## src/rtl/imm_field_encoder_if.sv

```systemverilog
// imm_field_encoder_if: request/result handshake bundle for the immediate encoder
interface imm_field_encoder_if;
  logic        in_valid;
  logic        in_ready;
  logic [15:0] in_value;
  logic [1:0]  in_sel;
  logic        out_valid;
  logic        out_ready;
  logic [8:0]  out_imm;
  logic [1:0]  out_sel;
  logic        out_ovf;
  modport master(output in_valid, in_value, in_sel, out_ready,
                 input in_ready, out_valid, out_imm, out_sel, out_ovf);
  modport slave(input in_valid, in_value, in_sel, out_ready,
                output in_ready, out_valid, out_imm, out_sel, out_ovf);
endinterface

```

## src/rtl/imm_field_encoder.sv

```systemverilog
// imm_field_encoder: packs a 16-bit value into a 9-bit immediate field, 2-entry result FIFO, overflow stats
module imm_field_encoder #(
  parameter int COUNT_W = 8
) (
  input  logic               clk,
  input  logic               rst_n,
  imm_field_encoder_if.slave bus,
  input  logic               clr_stats,
  output logic               sticky_ovf,
  output logic [COUNT_W-1:0] ovf_count
);
  logic [15:0] v;
  logic [1:0]  sel;
  logic        ovf;
  logic [8:0]  imm;
  logic [11:0] mem [2];
  logic        head;
  logic [1:0]  count;
  logic        push;
  logic        pop;
  logic        wr;
  assign v   = bus.in_value;
  assign sel = bus.in_sel;
  // a signed field overflows when the discarded bits and the sign bit are not all equal
  assign ovf = (sel == 2'b00) ? (|v[15:8] && !(&v[15:8])) :
               (sel == 2'b01) ? (|v[15:7] && !(&v[15:7])) :
               (sel == 2'b10) ? (|v[15:5] && !(&v[15:5])) : |v[15:9];
  assign imm = (sel == 2'b01) ? {1'b0, v[7:0]} :
               (sel == 2'b10) ? {3'b000, v[5:0]} : v[8:0];
  assign bus.in_ready  = (count != 2'd2);
  assign bus.out_valid = (count != 2'd0);
  assign {bus.out_imm, bus.out_sel, bus.out_ovf} = mem[head];
  assign push = bus.in_valid && bus.in_ready;
  assign pop  = bus.out_valid && bus.out_ready;
  assign wr   = head ^ count[0];
  always_ff @(posedge clk or negedge rst_n) begin
    if (!rst_n) begin
      mem[0] <= '0;
      mem[1] <= '0;
      head   <= 1'b0;
      count  <= 2'd0;
    end else begin
      if (push) mem[wr] <= {imm, sel, ovf};
      if (pop) head <= ~head;
      count <= count + {1'b0, push} - {1'b0, pop};
    end
  end
  always_ff @(posedge clk or negedge rst_n) begin
    if (!rst_n) begin
      sticky_ovf <= 1'b0;
      ovf_count  <= '0;
    end else if (clr_stats) begin
      sticky_ovf <= 1'b0;
      ovf_count  <= '0;
    end else if (push && ovf) begin
      sticky_ovf <= 1'b1;
      ovf_count  <= (&ovf_count) ? ovf_count : ovf_count + 1'b1;
    end
  end
endmodule

```

## src/flat_wrapper.sv

```systemverilog
// flat-port wrapper written by rule: the top's interface ports become plain ports
module imm_field_encoder_flat 
#(
  parameter int COUNT_W = 8
)
  (clk, rst_n, clr_stats, sticky_ovf, ovf_count, bus_in_valid, bus_in_value, bus_in_sel, bus_out_ready, bus_in_ready, bus_out_valid, bus_out_imm, bus_out_sel, bus_out_ovf);
  imm_field_encoder_if bus_i ();
  input  logic clk;
  input  logic rst_n;
  input  logic clr_stats;
  output logic sticky_ovf;
  output logic [COUNT_W-1:0] ovf_count;
  input wire logic [$bits(bus_i.in_valid)-1:0] bus_in_valid;
  input wire logic [$bits(bus_i.in_value)-1:0] bus_in_value;
  input wire logic [$bits(bus_i.in_sel)-1:0] bus_in_sel;
  input wire logic [$bits(bus_i.out_ready)-1:0] bus_out_ready;
  output wire logic [$bits(bus_i.in_ready)-1:0] bus_in_ready;
  output wire logic [$bits(bus_i.out_valid)-1:0] bus_out_valid;
  output wire logic [$bits(bus_i.out_imm)-1:0] bus_out_imm;
  output wire logic [$bits(bus_i.out_sel)-1:0] bus_out_sel;
  output wire logic [$bits(bus_i.out_ovf)-1:0] bus_out_ovf;
  assign bus_i.in_valid = bus_in_valid;
  assign bus_i.in_value = bus_in_value;
  assign bus_i.in_sel = bus_in_sel;
  assign bus_i.out_ready = bus_out_ready;
  assign bus_in_ready = bus_i.in_ready;
  assign bus_out_valid = bus_i.out_valid;
  assign bus_out_imm = bus_i.out_imm;
  assign bus_out_sel = bus_i.out_sel;
  assign bus_out_ovf = bus_i.out_ovf;
  imm_field_encoder #(.COUNT_W(COUNT_W)) u_core (.clk(clk), .rst_n(rst_n), .bus(bus_i), .clr_stats(clr_stats), .sticky_ovf(sticky_ovf), .ovf_count(ovf_count));
endmodule
```

## config.mk

```make
export PLATFORM = asap7
export DESIGN_NAME = imm_field_encoder_flat
export DESIGN_NICKNAME = d
export VERILOG_FILES = /design/src/rtl/imm_field_encoder_if.sv /design/src/rtl/imm_field_encoder.sv /design/src/flat_wrapper.sv
export SDC_FILE = /design/constraint.sdc
export NUM_CORES = 1
export LEC_CHECK = 0
export ABC_CLOCK_PERIOD_IN_PS = 280
export BUFFER_PORTS_ARGS = -buffer_cell BUFx2_ASAP7_75t_R
export CAP_MARGIN = 30
export CORE_ASPECT_RATIO = 0.6
export CORE_MARGIN = 2
export CORE_UTILIZATION = 40
export CORNER = TC
export CTS_BUF_LIST = BUFx8_ASAP7_75t_R
export CTS_CLUSTER_SIZE = 25
export DETAILED_ROUTE_END_ITERATION = 16
export PLACE_DENSITY = 0.74
export SLEW_MARGIN = 0
export SYNTH_ARGS = -nofsm -noshare
export SYNTH_HDL_FRONTEND = slang
export SYNTH_SLANG_ARGS = --single-unit
```

## constraint.sdc

```tcl
# times in ps, capacitances in fF
create_clock -name clk -period 280 [get_ports clk]
set_input_delay 42 -clock clk [delete_from_list [all_inputs] [get_ports clk]]
set_output_delay 42 -clock clk [all_outputs]
set_load 0.5 [all_outputs]
```

-- Word-level counts from Yosys, hierarchy flattened
Index checks and enable logic that the tools add are counted.
W data, S select, Z words.
- bits in registers: 36
- input port bits: 23
- output and inout port bits: 23
- logic and storage cells: 58
- $add $sub $neg: 3
- $lt $le $gt $ge: 3
- equal/unequal tests: 4
- multiplexer cells: 16
- bitwise logic cells: 4
- reductions and logical operators: 22
- operators with widths (kind ; count):
    $mux W12 ; 4
    $bwmux W24 ; 1
    $mux W8 ; 3
    $mux W9 ; 2
    $reduce_and A8 Y1 ; 2
    $demux W12 S1 ; 1
    $reduce_and A11 Y1 ; 1
    $reduce_or A11 Y1 ; 1
    $reduce_and A9 Y1 ; 1
    $reduce_or A9 Y1 ; 1
    $add A8 B1 Y8 const B ; 1
    $reduce_or A8 Y1 ; 1
    $logic_and A1 B1 Y1 ; 7
    $reduce_or A7 Y1 ; 1
    $mux W1 ; 5
    $ge A2 B2 Y1 const B ; 2
    $ne A2 B2 Y1 const B ; 2
    $not A1 Y2 ; 2
    $reduce_bool A2 Y1 ; 2
    $logic_not A1 Y1 ; 3
    $add A2 B1 Y2 ; 1
    $eq A2 B1 Y1 const B ; 1
    $eq A2 B2 Y1 const B ; 1
    $logic_not A2 Y1 ; 1
    5 further kinds ; 5

-- Depth between registers and ports, before layout
Gate-level depths: netlist (run 1).
- depth in word-level cells: 9
- mapped depth: 8
- mapped depth without buffers: 6

-- Least setup slack after synthesis (run 1)
Ideal clock, no wire load.
- path kind: reg-to-reg
- from: reg u_core.ovf_count[0]
- to: reg u_core.ovf_count[4]
- library setup time: 20.2 ps
- arrival time: 265.7 ps
- data required time: 259.8 ps
- path slack: -5.9 ps
- cell stages (with the launch flop): 8
- path buffers: 1
- clock period less this slack: 285.9 ps
- path through: DFFASRHQNx1 > OR4x1 > OR4x1 > OA21x2 > OA21x2 > BUFx6f > NAND2x1 > AND3x2
- word-level cells in the longest chain between the ends: 4
- ends and longest elaborated chain (what ; RTL line ; source):
    from (decl) ; imm_field_encoder.sv:10 ; output logic [COUNT_W-1:0] ovf_count
    from (signal assigned) ; imm_field_encoder.sv:57 ; ovf_count <= (&ovf_count) ? ovf_count : ovf_count + 1'b1;
    $add A8 B1 Y8 ; imm_field_encoder.sv:57 ;
    $mux W8 ; imm_field_encoder.sv:57 ;
    $mux W8 ; imm_field_encoder.sv:55 ; end else if (push && ovf) begin
    $mux W8 ; imm_field_encoder.sv:52 ; end else if (clr_stats) begin
Parallel ways exist; a longest one is shown, timed or not. The select of a mux whose other input is x is not followed.
A chain may end at the register's enable or synchronous reset.

-- Worst setup path after layout (run 1)
- from: reg u_core.ovf_count[2]
- to: reg u_core.ovf_count[4]
Same word-level chain as after synthesis.

==> results by group, run 1 <==
Status
  – Status: complete, no violations

Clock tree
  – Postcts setup bufs: 0
  – Maximum clock path buffer count: 2
  – Clk sinks: 36
  – Skew-Pair Late Insertion Delay: approximately 47 ps
  – CTS tree: built
  – Clock root cell: BUFx8
  – H-tree depth: 2
  – Clock slew at reported path FFs: approximately 16 ps
  – # resized after CTS: 0
  – TritonCTS buffer count: 5

Global routing
  – GR Overflow Total: 0
  – Vias in the first global route: around 2000
  – First-pass GRT wire length: roughly 1000 um
  – Pin count of the biggest net entering global routing: 37
  – GRT Util Overall: roughly 4.9%

Yosys
  – Post-synth top area cell: DFFASRHQNx1
  – Mapped Cells: between 200 and 250
  – Top-count cell post-synth: DFFASRHQNx1
  – Top post-synthesis cells by area: DFFASRHQNx1, NAND2x1, OA21x2, AO21x1, INVx1
  – Synth cell types: 26
  – YS warnings: 1
  – Mapped cell area: around 30 sq um
  – FF+latch count, synth: 36
  – Sequential-to-total area share from yosys stat: a little under half
  – Top cells by count, synth: DFFASRHQNx1, NAND2x1, OA21x2
  – Syn avg cell area: about 0.14 sq um
  – Post-synth top area share: 46.00%
  – Async S/R FF share, synth: 100.0%
  – Top FF cell, synth: DFFASRHQNx1

Placement
  – DP Area: 36.38 sq um
  – I/O Buffers: between 40 and 50
  – Gpl congestion: 0.5329
  – DP HPWL: between 400 and 500 um

Layout
  – Layout area overhead: 26.78%
  – Final instance area: 37.62 sq um
  – Final design utilization: 52.70%
  – Fillers: around 390
  – Seq. cell area: about 14 sq um
  – Area of combinational cells with multiple inputs: 14.00 sq um
  – Ant. Diodes: 0
  – Final #Nets: about 330
  – Share of layout cells above drive strength 1: 37.18%

Worst setup path
  – Worst setup EP type: flop
  – Kind of critical path: flop to flop
  – Critical Path Source Type: flop
  – CP required: around 310 ps
  – WP data arrival: ~300 ps
  – Crit path max fanout: 5

Routing
  – Via density: around 6.1
  – Wirelength, routed: between 600 and 700 um
  – Drt wl/cell: 1.797 um
  – DRC: 0
  – Detail Route Antenna Nets: 0
  – 1st-iter DRT viols: a little under 70
  – Vias: approximately 2200
  – DR pass1 iterations: 4

STA
  – Period Utilization, post-route: 98.00%
  – Hold_ws: around 8.7 ps
  – Hold Vio Cnt, Final: 0
  – Max Freq: between 3000 and 4000 MHz
  – Fin crit period: 274.4 ps
  – Max-slew violations: 0
  – RSZ-0062 raised after global routing: yes
  – Least-Margin Pin Slew: between 150 and 200 ps
  – Slew HR: just under 50%
  – Final setup fails: 0
  – Layout Skew: around 2.5 ps

Power
  – Pwr/cell area: about 19000 nW/um^2
  – Final Total Pwr: 721.0 uW
  – Maximum vdd drop: roughly 8200 uV
  – Lkg Pwr: around 0.026 uW

Hold path
  – Hold/Removal Path Class: input pin to flop

Floorplan
  – DIE AREA: 161.3 sq um
  – Initial core utilization: around two fifths
  – IO Count: 46
  – Die Y: about 11 um
  – Core area: ~70 sq um
  – Row count: 24
  – DIE WIDTH: about 15 um

Job
  – Max Cap Viol: 0
report_power, final:
part / switching (uW) / leakage, uW / internal (uW)
logic: 157 / 0.0185 / 189
clock network: 51.4 / 0.00148 / 73.9
registers: 32.3 / 0.00616 / 217
path summary, 6_finish.rpt:
kind	from	endpoint	slack (ps)	depth (start not counted)
max	u_core.ovf_count[2]	u_core.ovf_count[4]	6	6
min	clr_stats	u_core.ovf_count[6]	9	2
max reg2reg	u_core.ovf_count[2]	u_core.ovf_count[4]	6	6
min reg2reg	u_core.ovf_count[7]	u_core.ovf_count[6]	67	1
max in group asynchronous	rst_n	u_core.ovf_count[6]	224	1
min in group asynchronous	rst_n	u_core.mem[9]	21	1
state kept, by name, indices dropped and copies added, names as in the netlist:
| register | flops |
|---|---|
| u_core.head | 1 |
| u_core.mem | 24 |
| u_core.sticky_ovf | 1 |
| u_core.ovf_count | 8 |
| u_core.count | 2 |
metrics by stage:
stage,TNS [ps],setup WS [ps],cells
after CTS,0,0.5889,359
final,0,5.597,360
after detailed placement,-47.65,-11.46,351
after global routing,-0.05460,-0.05460,360
after floorplan,-8.056,-2.808,254
after global placement,-29.30,-7.462,351
cells in the final DEF (no fill, tap or decap), types with 4 or more instances in the layout:
master	netlist	final
AND3x1	13	13
BUFx2	10	45
OA21x2	30	31
AND2x2	9	9
AND3x2	4	4
AO21x1	21	21
INVx1	29	31
OR4x1	5	5
NAND2x1	35	34
BUFx3	0	15
DFFASRHQNx1	36	36
BUFx8	0	6
TIEHIx1	1	36
cells by family after synthesis:
kind of cell / after synthesis / synth area share [%]
AO/OA/AOI/OAI: 58 / 19.80
XOR/XNOR: 3 / 1.671
buffers and inverters: 40 / 7.224
flip-flops: 36 / 46.00
other: 1 / 0.1474
AND/OR/NAND/NOR: 81 / 25.16
worst max-delay path: stages (launching register included):
cell         delay (ps)
DFFASRHQNx1          61
OR4x1                51
OR4x1                41
OA21x2               27
OA21x2               29
NAND2x2              16
AND3x2               29
routing by layer:
layer	wire length, um	global-route usage [%]	share of wire [%]	vias up
M7	0	0	0	-
M6	0	0	0	0
M5	29	1.698	4.5	0
M4	85	2.840	13	31
M3	280	8.682	43	141
M2	252	10.81	39	1161
M1	-	-	-	872
layout make-up:
| cell class | instances | area share, % |
|---|---|---|
| Multi-Input combinational cell | 143 | 37.21 |
| Sequential cell | 36 | 36.28 |
| Timing Repair Buffer | 60 | 12.21 |
| Tie cell | 36 | 4.186 |
| Tap cell | 48 | 3.721 |
| Inverter | 29 | 3.372 |
| Clock buffer | 6 | 2.791 |
| Clock inverter | 2 | 0.2326 |
timing repair:
item                       in CTS  in global routing
hold buffers                    0                  0
setup endpoints to repair       0                  5
hold endpoints to repair        0                  0
Note: power is estimated with default switching activity, not from simulation.
==> inputs of run 2 (changes only) <==
Settings changed: CELL_PAD_IN_SITES_DETAIL_PLACEMENT set to 1, CELL_PAD_IN_SITES_GLOBAL_PLACEMENT set to 1, PLACE_DENSITY 0.74 to 0.87.
==> run 2 against run 1 <==
Against the previous run:
- sequential share of layout area grew 0.16 points
- sequential cell count is the same
- register-to-register slack is essentially flat
- critical endpoint is now u_core.ovf_count[3]
- largest cell class unchanged
- highest routed layer unchanged
==> results by group, run 2 (synthesis gave the netlist of run 1 again) <==
Clock tree
  – Postcts setup bufs: 0 (unchanged)
  – CTS tree: built (unchanged)
  – H-tree depth: 2 (unchanged)
  – Clock slew at reported path FFs: 14 ps (was 16 ps)
  – Maximum clock path buffer count: 2 (unchanged)
  – Skew-Pair Late Insertion Delay: 48 ps (was 47 ps)
  – Clk sinks: 36 (unchanged)
  – TritonCTS buffer count: 5 (unchanged)
  – Clock root cell: BUFx8 (unchanged)

Placement
  – Gpl congestion: 0.5332 (was 0.5329)
  – Placed cells: 350 (was 351)
  – I/O Buffers: 45 (unchanged)
  – DP HPWL: 523 um (was 490.3 um)

STA
  – Final setup fails: 0 (unchanged)
  – Fin crit period: 275.4 ps (was 274.4 ps)
  – Slew HR: 48.10% (was 48.37%)
  – Setup Total Neg Slack: 0 ps (unchanged)
  – Max Freq: 3631 MHz (was 3644 MHz)
  – Period Utilization, post-route: 98.36% (was 98.00%)
  – Hold Vio Cnt, Final: 0 (unchanged)
  – Least-Margin Pin Slew: 166.1 ps (was 165.2 ps)
  – Max-slew violations: 0 (unchanged)
  – Hold_ws: 7.269 ps (was 8.729 ps)
  – Layout Skew: 2.622 ps (was 2.472 ps)

Worst setup path
  – Crit path max fanout: 5 (unchanged)
  – FF-to-FF End: u_core.ovf_count[3] (was u_core.ovf_count[4])
  – Critical Path Source Type: flop (unchanged)
  – CP required: 309 ps (about the same)
  – Worst setup EP type: flop (unchanged)
  – Worst R2R Setup Slack: 5 ps (was 6 ps)
  – RR Startpoint: u_core.ovf_count[2] (unchanged)
  – Kind of critical path: flop to flop (unchanged)
  – Reg2reg path depth: 6 (unchanged)
  – WP data arrival: 305 ps (was 303 ps)

Power
  – Maximum vdd drop: 7113 uV (was 8207 uV)
  – Final Total Pwr: 715.1 uW (was 721.0 uW)
  – Lkg Pwr: 0.02605 uW (was 0.02612 uW)
  – Pwr/cell area: 19090 nW/um^2 (was 19170 nW/um^2)

Routing
  – Via density: 6.531 (was 6.125)
  – M4 wire len: 85 um (unchanged)
  – Routed wl M3: 298 um (was 280 um)
  – DRC: 0 (unchanged)
  – WL M2: 298 um (was 252 um)
  – Vias: 2338 (was 2205)
  – Drt wl/cell: 1.989 um (was 1.797 um)
  – Detail Route Antenna Nets: 0 (unchanged)
  – 1st-iter DRT viols: 56 (was 68)
  – DR pass1 iterations: 2 (was 4)
  – Wirelength, routed: 712 um (was 647 um)

Floorplan
  – Die Y: 10.67 um (unchanged)
  – DIE AREA: 161.3 sq um (unchanged)
  – Row count: 24 (unchanged)
  – Initial core utilization: 41.56% (unchanged)
  – DIE WIDTH: 15.12 um (unchanged)
  – IO Count: 46 (unchanged)
  – Core area: 71.38 sq um (unchanged)

Global routing
  – Pin count of the biggest net entering global routing: 37 (unchanged)
  – First-pass GRT wire length: 1081 um (was 1014 um)
  – Vias in the first global route: 2152 (was 2038)
  – GR Overflow Total: 0 (unchanged)
  – GRT Util Overall: 5.203% (was 4.894%)

Layout
  – Share of layout cells above drive strength 1: 37.10% (was 37.18%)
  – Final design utilization: 52.47% (was 52.70%)
  – Final #Nets: 333 (was 334)
  – Ant. Diodes: 0 (unchanged)
  – Fillers: 521 (was 387)
  – Layout area overhead: 26.24% (was 26.78%)
  – Top reg by flops: u_core.mem (unchanged)
  – Leading cell type in the layout, fill and taps excluded: BUFx2 (unchanged)
  – Fin cells: 358 (was 360)
  – Top Registers: u_core.mem: 24 flops, u_core.ovf_count: 8 flops, u_core.count: 2 flops (unchanged)
  – Most frequent cells in the layout: BUFx2, DFFASRHQNx1, TIEHIx1 (unchanged)
  – Max FFs per register: 24 (unchanged)

Hold path
  – Hold/Removal Path Class: input pin to flop (unchanged)
  – Hold path start: clr_stats (unchanged)
  – Hold endpoint: u_core.ovf_count[6] (unchanged)
  – Hold depth: 2 (unchanged)

Status
  – Status: complete, no violations (unchanged)

Job
  – Max Cap Viol: 0 (unchanged)
run 2: timing repair:
action / in CTS / in global routing
endpoints found under the setup margin: 0 / 5
hold buffers: 0 / 0
gates resized for setup: 0 / 2
run 2: power breakdown:
part / switching [uW] / leakage, uW / total [uW] / internal [uW]
clock network: 51.3 / 0.00127 / 114 / 62.3
logic: 162 / 0.0186 / 351 / 189
registers: 33.7 / 0.00616 / 251 / 217
run 2: per-layer routing:
layer | share of wire (%) | GRT usage (%) | vias to the layer above
M6 | 0 | 0 | 0
M7 | 0 | 0 | -
M4 | 12 | 2.549 | 27
M3 | 42 | 8.912 | 154
M1 | - | - | 870
M5 | 4.2 | 1.853 | 0
M2 | 42 | 12.23 | 1287
run 2: worst max-delay path by stage:
stage	start	endpoint	slack, ps	cells past startpoint
after floorplan	u_core.ovf_count[0]	u_core.ovf_count[4]	-3	7
final	u_core.ovf_count[2]	u_core.ovf_count[3]	5	6
after global routing	u_core.ovf_count[2]	u_core.ovf_count[3]	-0.4	6
after CTS	u_core.ovf_count[3]	u_core.ovf_count[1]	4	6
after detailed placement	bus_in_value[15]	u_core.ovf_count[1]	-12	7
after global placement	bus_in_value[15]	u_core.ovf_count[1]	-8	7
run 2: critical path: stages (launching register included):
cell and delay, ps:
DFFASRHQNx1 62, OR4x1 48, OR4x1 41, OA21x2 28, OA21x2 31, NAND2x1 18
AND3x2 29
run 2: through the flow:
stage	worst slack, ps	area, sq um
after detailed placement	-11.69	36.35
after global placement	-7.548	36.35
final	4.597	37.46
after global routing	-0.4065	37.46
after floorplan	-2.808	31.26
after CTS	4.118	37.32
run 2: layout make-up:
type,instances,area [sq um],area share [%]
flip-flops and latches,36,13.65,36.43
repair buffers,59,4.593,12.26
clock inverters,2,0.1021,0.2725
inverters,29,1.268,3.387
clock buffers,5,0.8748,2.336
well taps,48,1.400,3.737
tie cells,36,1.575,4.204
multi-input cells,143,14.00,37.37
==> inputs of run 3 (changes only) <==
Settings changed: REMOVE_ABC_BUFFERS set to 1.
==> run 3 against run 2 <==
Against the previous run:
- the flow now finishes with violations (negative setup slack)
- sequential cell count unchanged
- combinational power decreased by 1%
- clock skew decreased by 0.37 ps
- sequential share of layout area unchanged
- routed wire length decreased by 0.56%
- critical path type unchanged
- highest routed layer unchanged
==> results by group, run 3 (synthesis gave the netlist of run 1 again) <==
Placement
  – I/O Buffers: 45 (unchanged)
  – DP HPWL: 532.2 um (was 523 um)
  – Gpl congestion: 0.5364 (was 0.5332)
  – Placed cells: 348 (was 350)

Floorplan
  – Row count: 24 (unchanged)
  – DIE AREA: 161.3 sq um (unchanged)
  – Initial core utilization: 41.56% (unchanged)
  – DIE WIDTH: 15.12 um (unchanged)
  – Core area: 71.38 sq um (unchanged)
  – IO Count: 46 (unchanged)
  – Die Y: 10.67 um (unchanged)

Worst setup path
  – FF-to-FF End: u_core.ovf_count[4] (was u_core.ovf_count[3])
  – Worst R2R Setup Slack: -0.1 ps (was 5 ps)
  – CP required: 310 ps (was 309 ps)
  – Worst setup EP type: flop (unchanged)
  – Reg2reg path depth: 6 (unchanged)
  – Critical Path Source Type: flop (unchanged)
  – RR Startpoint: u_core.ovf_count[0] (was u_core.ovf_count[2])
  – WP data arrival: 310 ps (was 305 ps)
  – Crit path max fanout: 5 (unchanged)
  – Kind of critical path: flop to flop (unchanged)

Layout
  – Fin cells: 359 (was 358)
  – Most frequent cells in the layout: BUFx2, DFFASRHQNx1, TIEHIx1 (unchanged)
  – Max FFs per register: 24 (unchanged)
  – Final #Nets: 333 (unchanged)
  – Ant. Diodes: 0 (unchanged)
  – Top reg by flops: u_core.mem (unchanged)
  – Share of layout cells above drive strength 1: 37.30% (was 37.10%)
  – Leading cell type in the layout, fill and taps excluded: BUFx2 (unchanged)
  – Top Registers: u_core.mem: 24 flops, u_core.ovf_count: 8 flops, u_core.count: 2 flops (unchanged)
  – Layout area overhead: 26.24% (unchanged)
  – Final design utilization: 52.47% (unchanged)

Global routing
  – First-pass GRT wire length: 1119 um (was 1081 um)
  – Vias in the first global route: 2221 (was 2152)
  – GRT Util Overall: 5.435% (was 5.203%)
  – Pin count of the biggest net entering global routing: 37 (unchanged)
  – GR Overflow Total: 0 (unchanged)

Hold path
  – Hold path start: clr_stats (unchanged)
  – Hold endpoint: u_core.ovf_count[6] (unchanged)
  – Hold depth: 2 (unchanged)
  – Hold/Removal Path Class: input pin to flop (unchanged)

Clock tree
  – Skew-Pair Late Insertion Delay: 48 ps (about the same)
  – Maximum clock path buffer count: 2 (unchanged)
  – H-tree depth: 2 (unchanged)
  – TritonCTS buffer count: 5 (unchanged)
  – Clock root cell: BUFx8 (unchanged)
  – Clock slew at reported path FFs: 16 ps (was 14 ps)
  – CTS tree: built (unchanged)
  – Clk sinks: 36 (unchanged)

STA
  – Period Utilization, post-route: 100.0% (was 98.36%)
  – Hold_ws: 7.198 ps (was 7.269 ps)
  – Max-slew violations: 0 (unchanged)
  – Final setup fails: 1 (was 0)
  – Layout Skew: 2.252 ps (was 2.622 ps)
  – Final setup margin: -0.1167 ps (was 4.597 ps)
  – Fin crit period: 280.1 ps (was 275.4 ps)
  – Hold Vio Cnt, Final: 0 (unchanged)
  – RSZ-0062 raised after global routing: yes
  – Least-Margin Pin Slew: 162.6 ps (was 166.1 ps)
  – Max Freq: 3570 MHz (was 3631 MHz)
  – Slew HR: 49.17% (was 48.10%)

Routing
  – Routed wl M3: 317 um (was 298 um)
  – DRC: 0 (unchanged)
  – Via density: 6.398 (was 6.531)
  – Vias: 2297 (was 2338)
  – Drt wl/cell: 1.972 um (was 1.989 um)
  – WL M2: 287 um (was 298 um)
  – M4 wire len: 77 um (was 85 um)
  – 1st-iter DRT viols: 60 (was 56)
  – Detail Route Antenna Nets: 0 (unchanged)
  – Wirelength, routed: 708 um (was 712 um)
  – DR pass1 iterations: 3 (was 2)

Power
  – Lkg Pwr: 0.02589 uW (was 0.02605 uW)
  – Pwr/cell area: 19200 nW/um^2 (was 19090 nW/um^2)
  – Maximum vdd drop: 7129 uV (was 7113 uV)

Job
  – Max Cap Viol: 0 (unchanged)

Status
  – Status: complete, but fails checks (was complete, no violations)
  – Failing checks: negative setup slack
[run 3: changes by cell type in the layout (fill, tap and decap cells not counted)]
cell     before  now
BUFx3        12   13
BUFx6f        1    0
INVx1        30   29
INVx3         0    1
INVx4         0    1
NAND2x1      34   35
NAND2x2       1    0
[run 3: worst max path at each step]
stage / from / end / slack (ps) / depth (start not counted)
after global routing: u_core.ovf_count[0] / u_core.ovf_count[4] / -6 / 6
after floorplan: u_core.head / u_core.mem[13] / -52 / 4
after CTS: u_core.ovf_count[3] / u_core.ovf_count[4] / 4 / 6
final: u_core.ovf_count[0] / u_core.ovf_count[4] / -0.1 / 6
after detailed placement: bus_in_value[15] / u_core.ovf_count[4] / -12 / 7
after global placement: bus_in_value[15] / u_core.ovf_count[4] / -9 / 7
[run 3: final cells by class]
cell class	instances	area, sq um
multi-input combinational	143	13.94
timing repair buffer	59	4.534
fill	525	33.93
tap	48	1.400
clock buffer	5	0.8748
sequential	36	13.65
tie	36	1.575
clock inverter	3	0.2187
inverter	29	1.268
[run 3: stage by stage]
stage / TNS (ps) / setup WS, ps / total power [uW] / instance area (sq um)
5_1_grt: -6.226 / -6.226 / 748.6 / 37.46
6_report: -0.1167 / -0.1167 / 719.2 / 37.46
4_1_cts: 0 / 3.616 / 722.8 / 37.25
3_5_place_dp: -41.53 / -12.36 / 600.0 / 36.06
3_3_place_gp: -23.86 / -9.245 / 594.0 / 36.06
2_1_floorplan: -853.6 / -51.56 / 496.9 / 30.33
[run 3: layer usage]
layer  vias to the layer above  track usage (%)  part of all wire [%]
M7                           -                0                     0
M2                        1269            11.89                    41
M3                         128            10.23                    45
M4                          29            2.816                    11
M1                         871                -                     -
M5                           0            1.595                   3.5
M6                           0                0                     0
[run 3: power breakdown]
group          total [uW]  switching [uW]  internal, uW
clock                 122            57.6          64.8
combinational         346             160           186
sequential            251            33.6           217
total                 719             251           468
[run 3: critical path: stages (launching register included)]
cell and delay [ps]:
DFFASRHQNx1 63, OR4x1 51, OR4x1 40, OA21x2 26
OA21x2 28, NAND2x1 22, AND3x2 30
[run 3: timing repair]
item / 4_1_cts / 5_1_grt
hold buffers: 0 / 0
setup buffers: 0 / 2
gates resized for setup: 0 / 2
setup endpoints to repair: 1 / 7
cloned: 1 / 0
pin swaps: 1 / 4
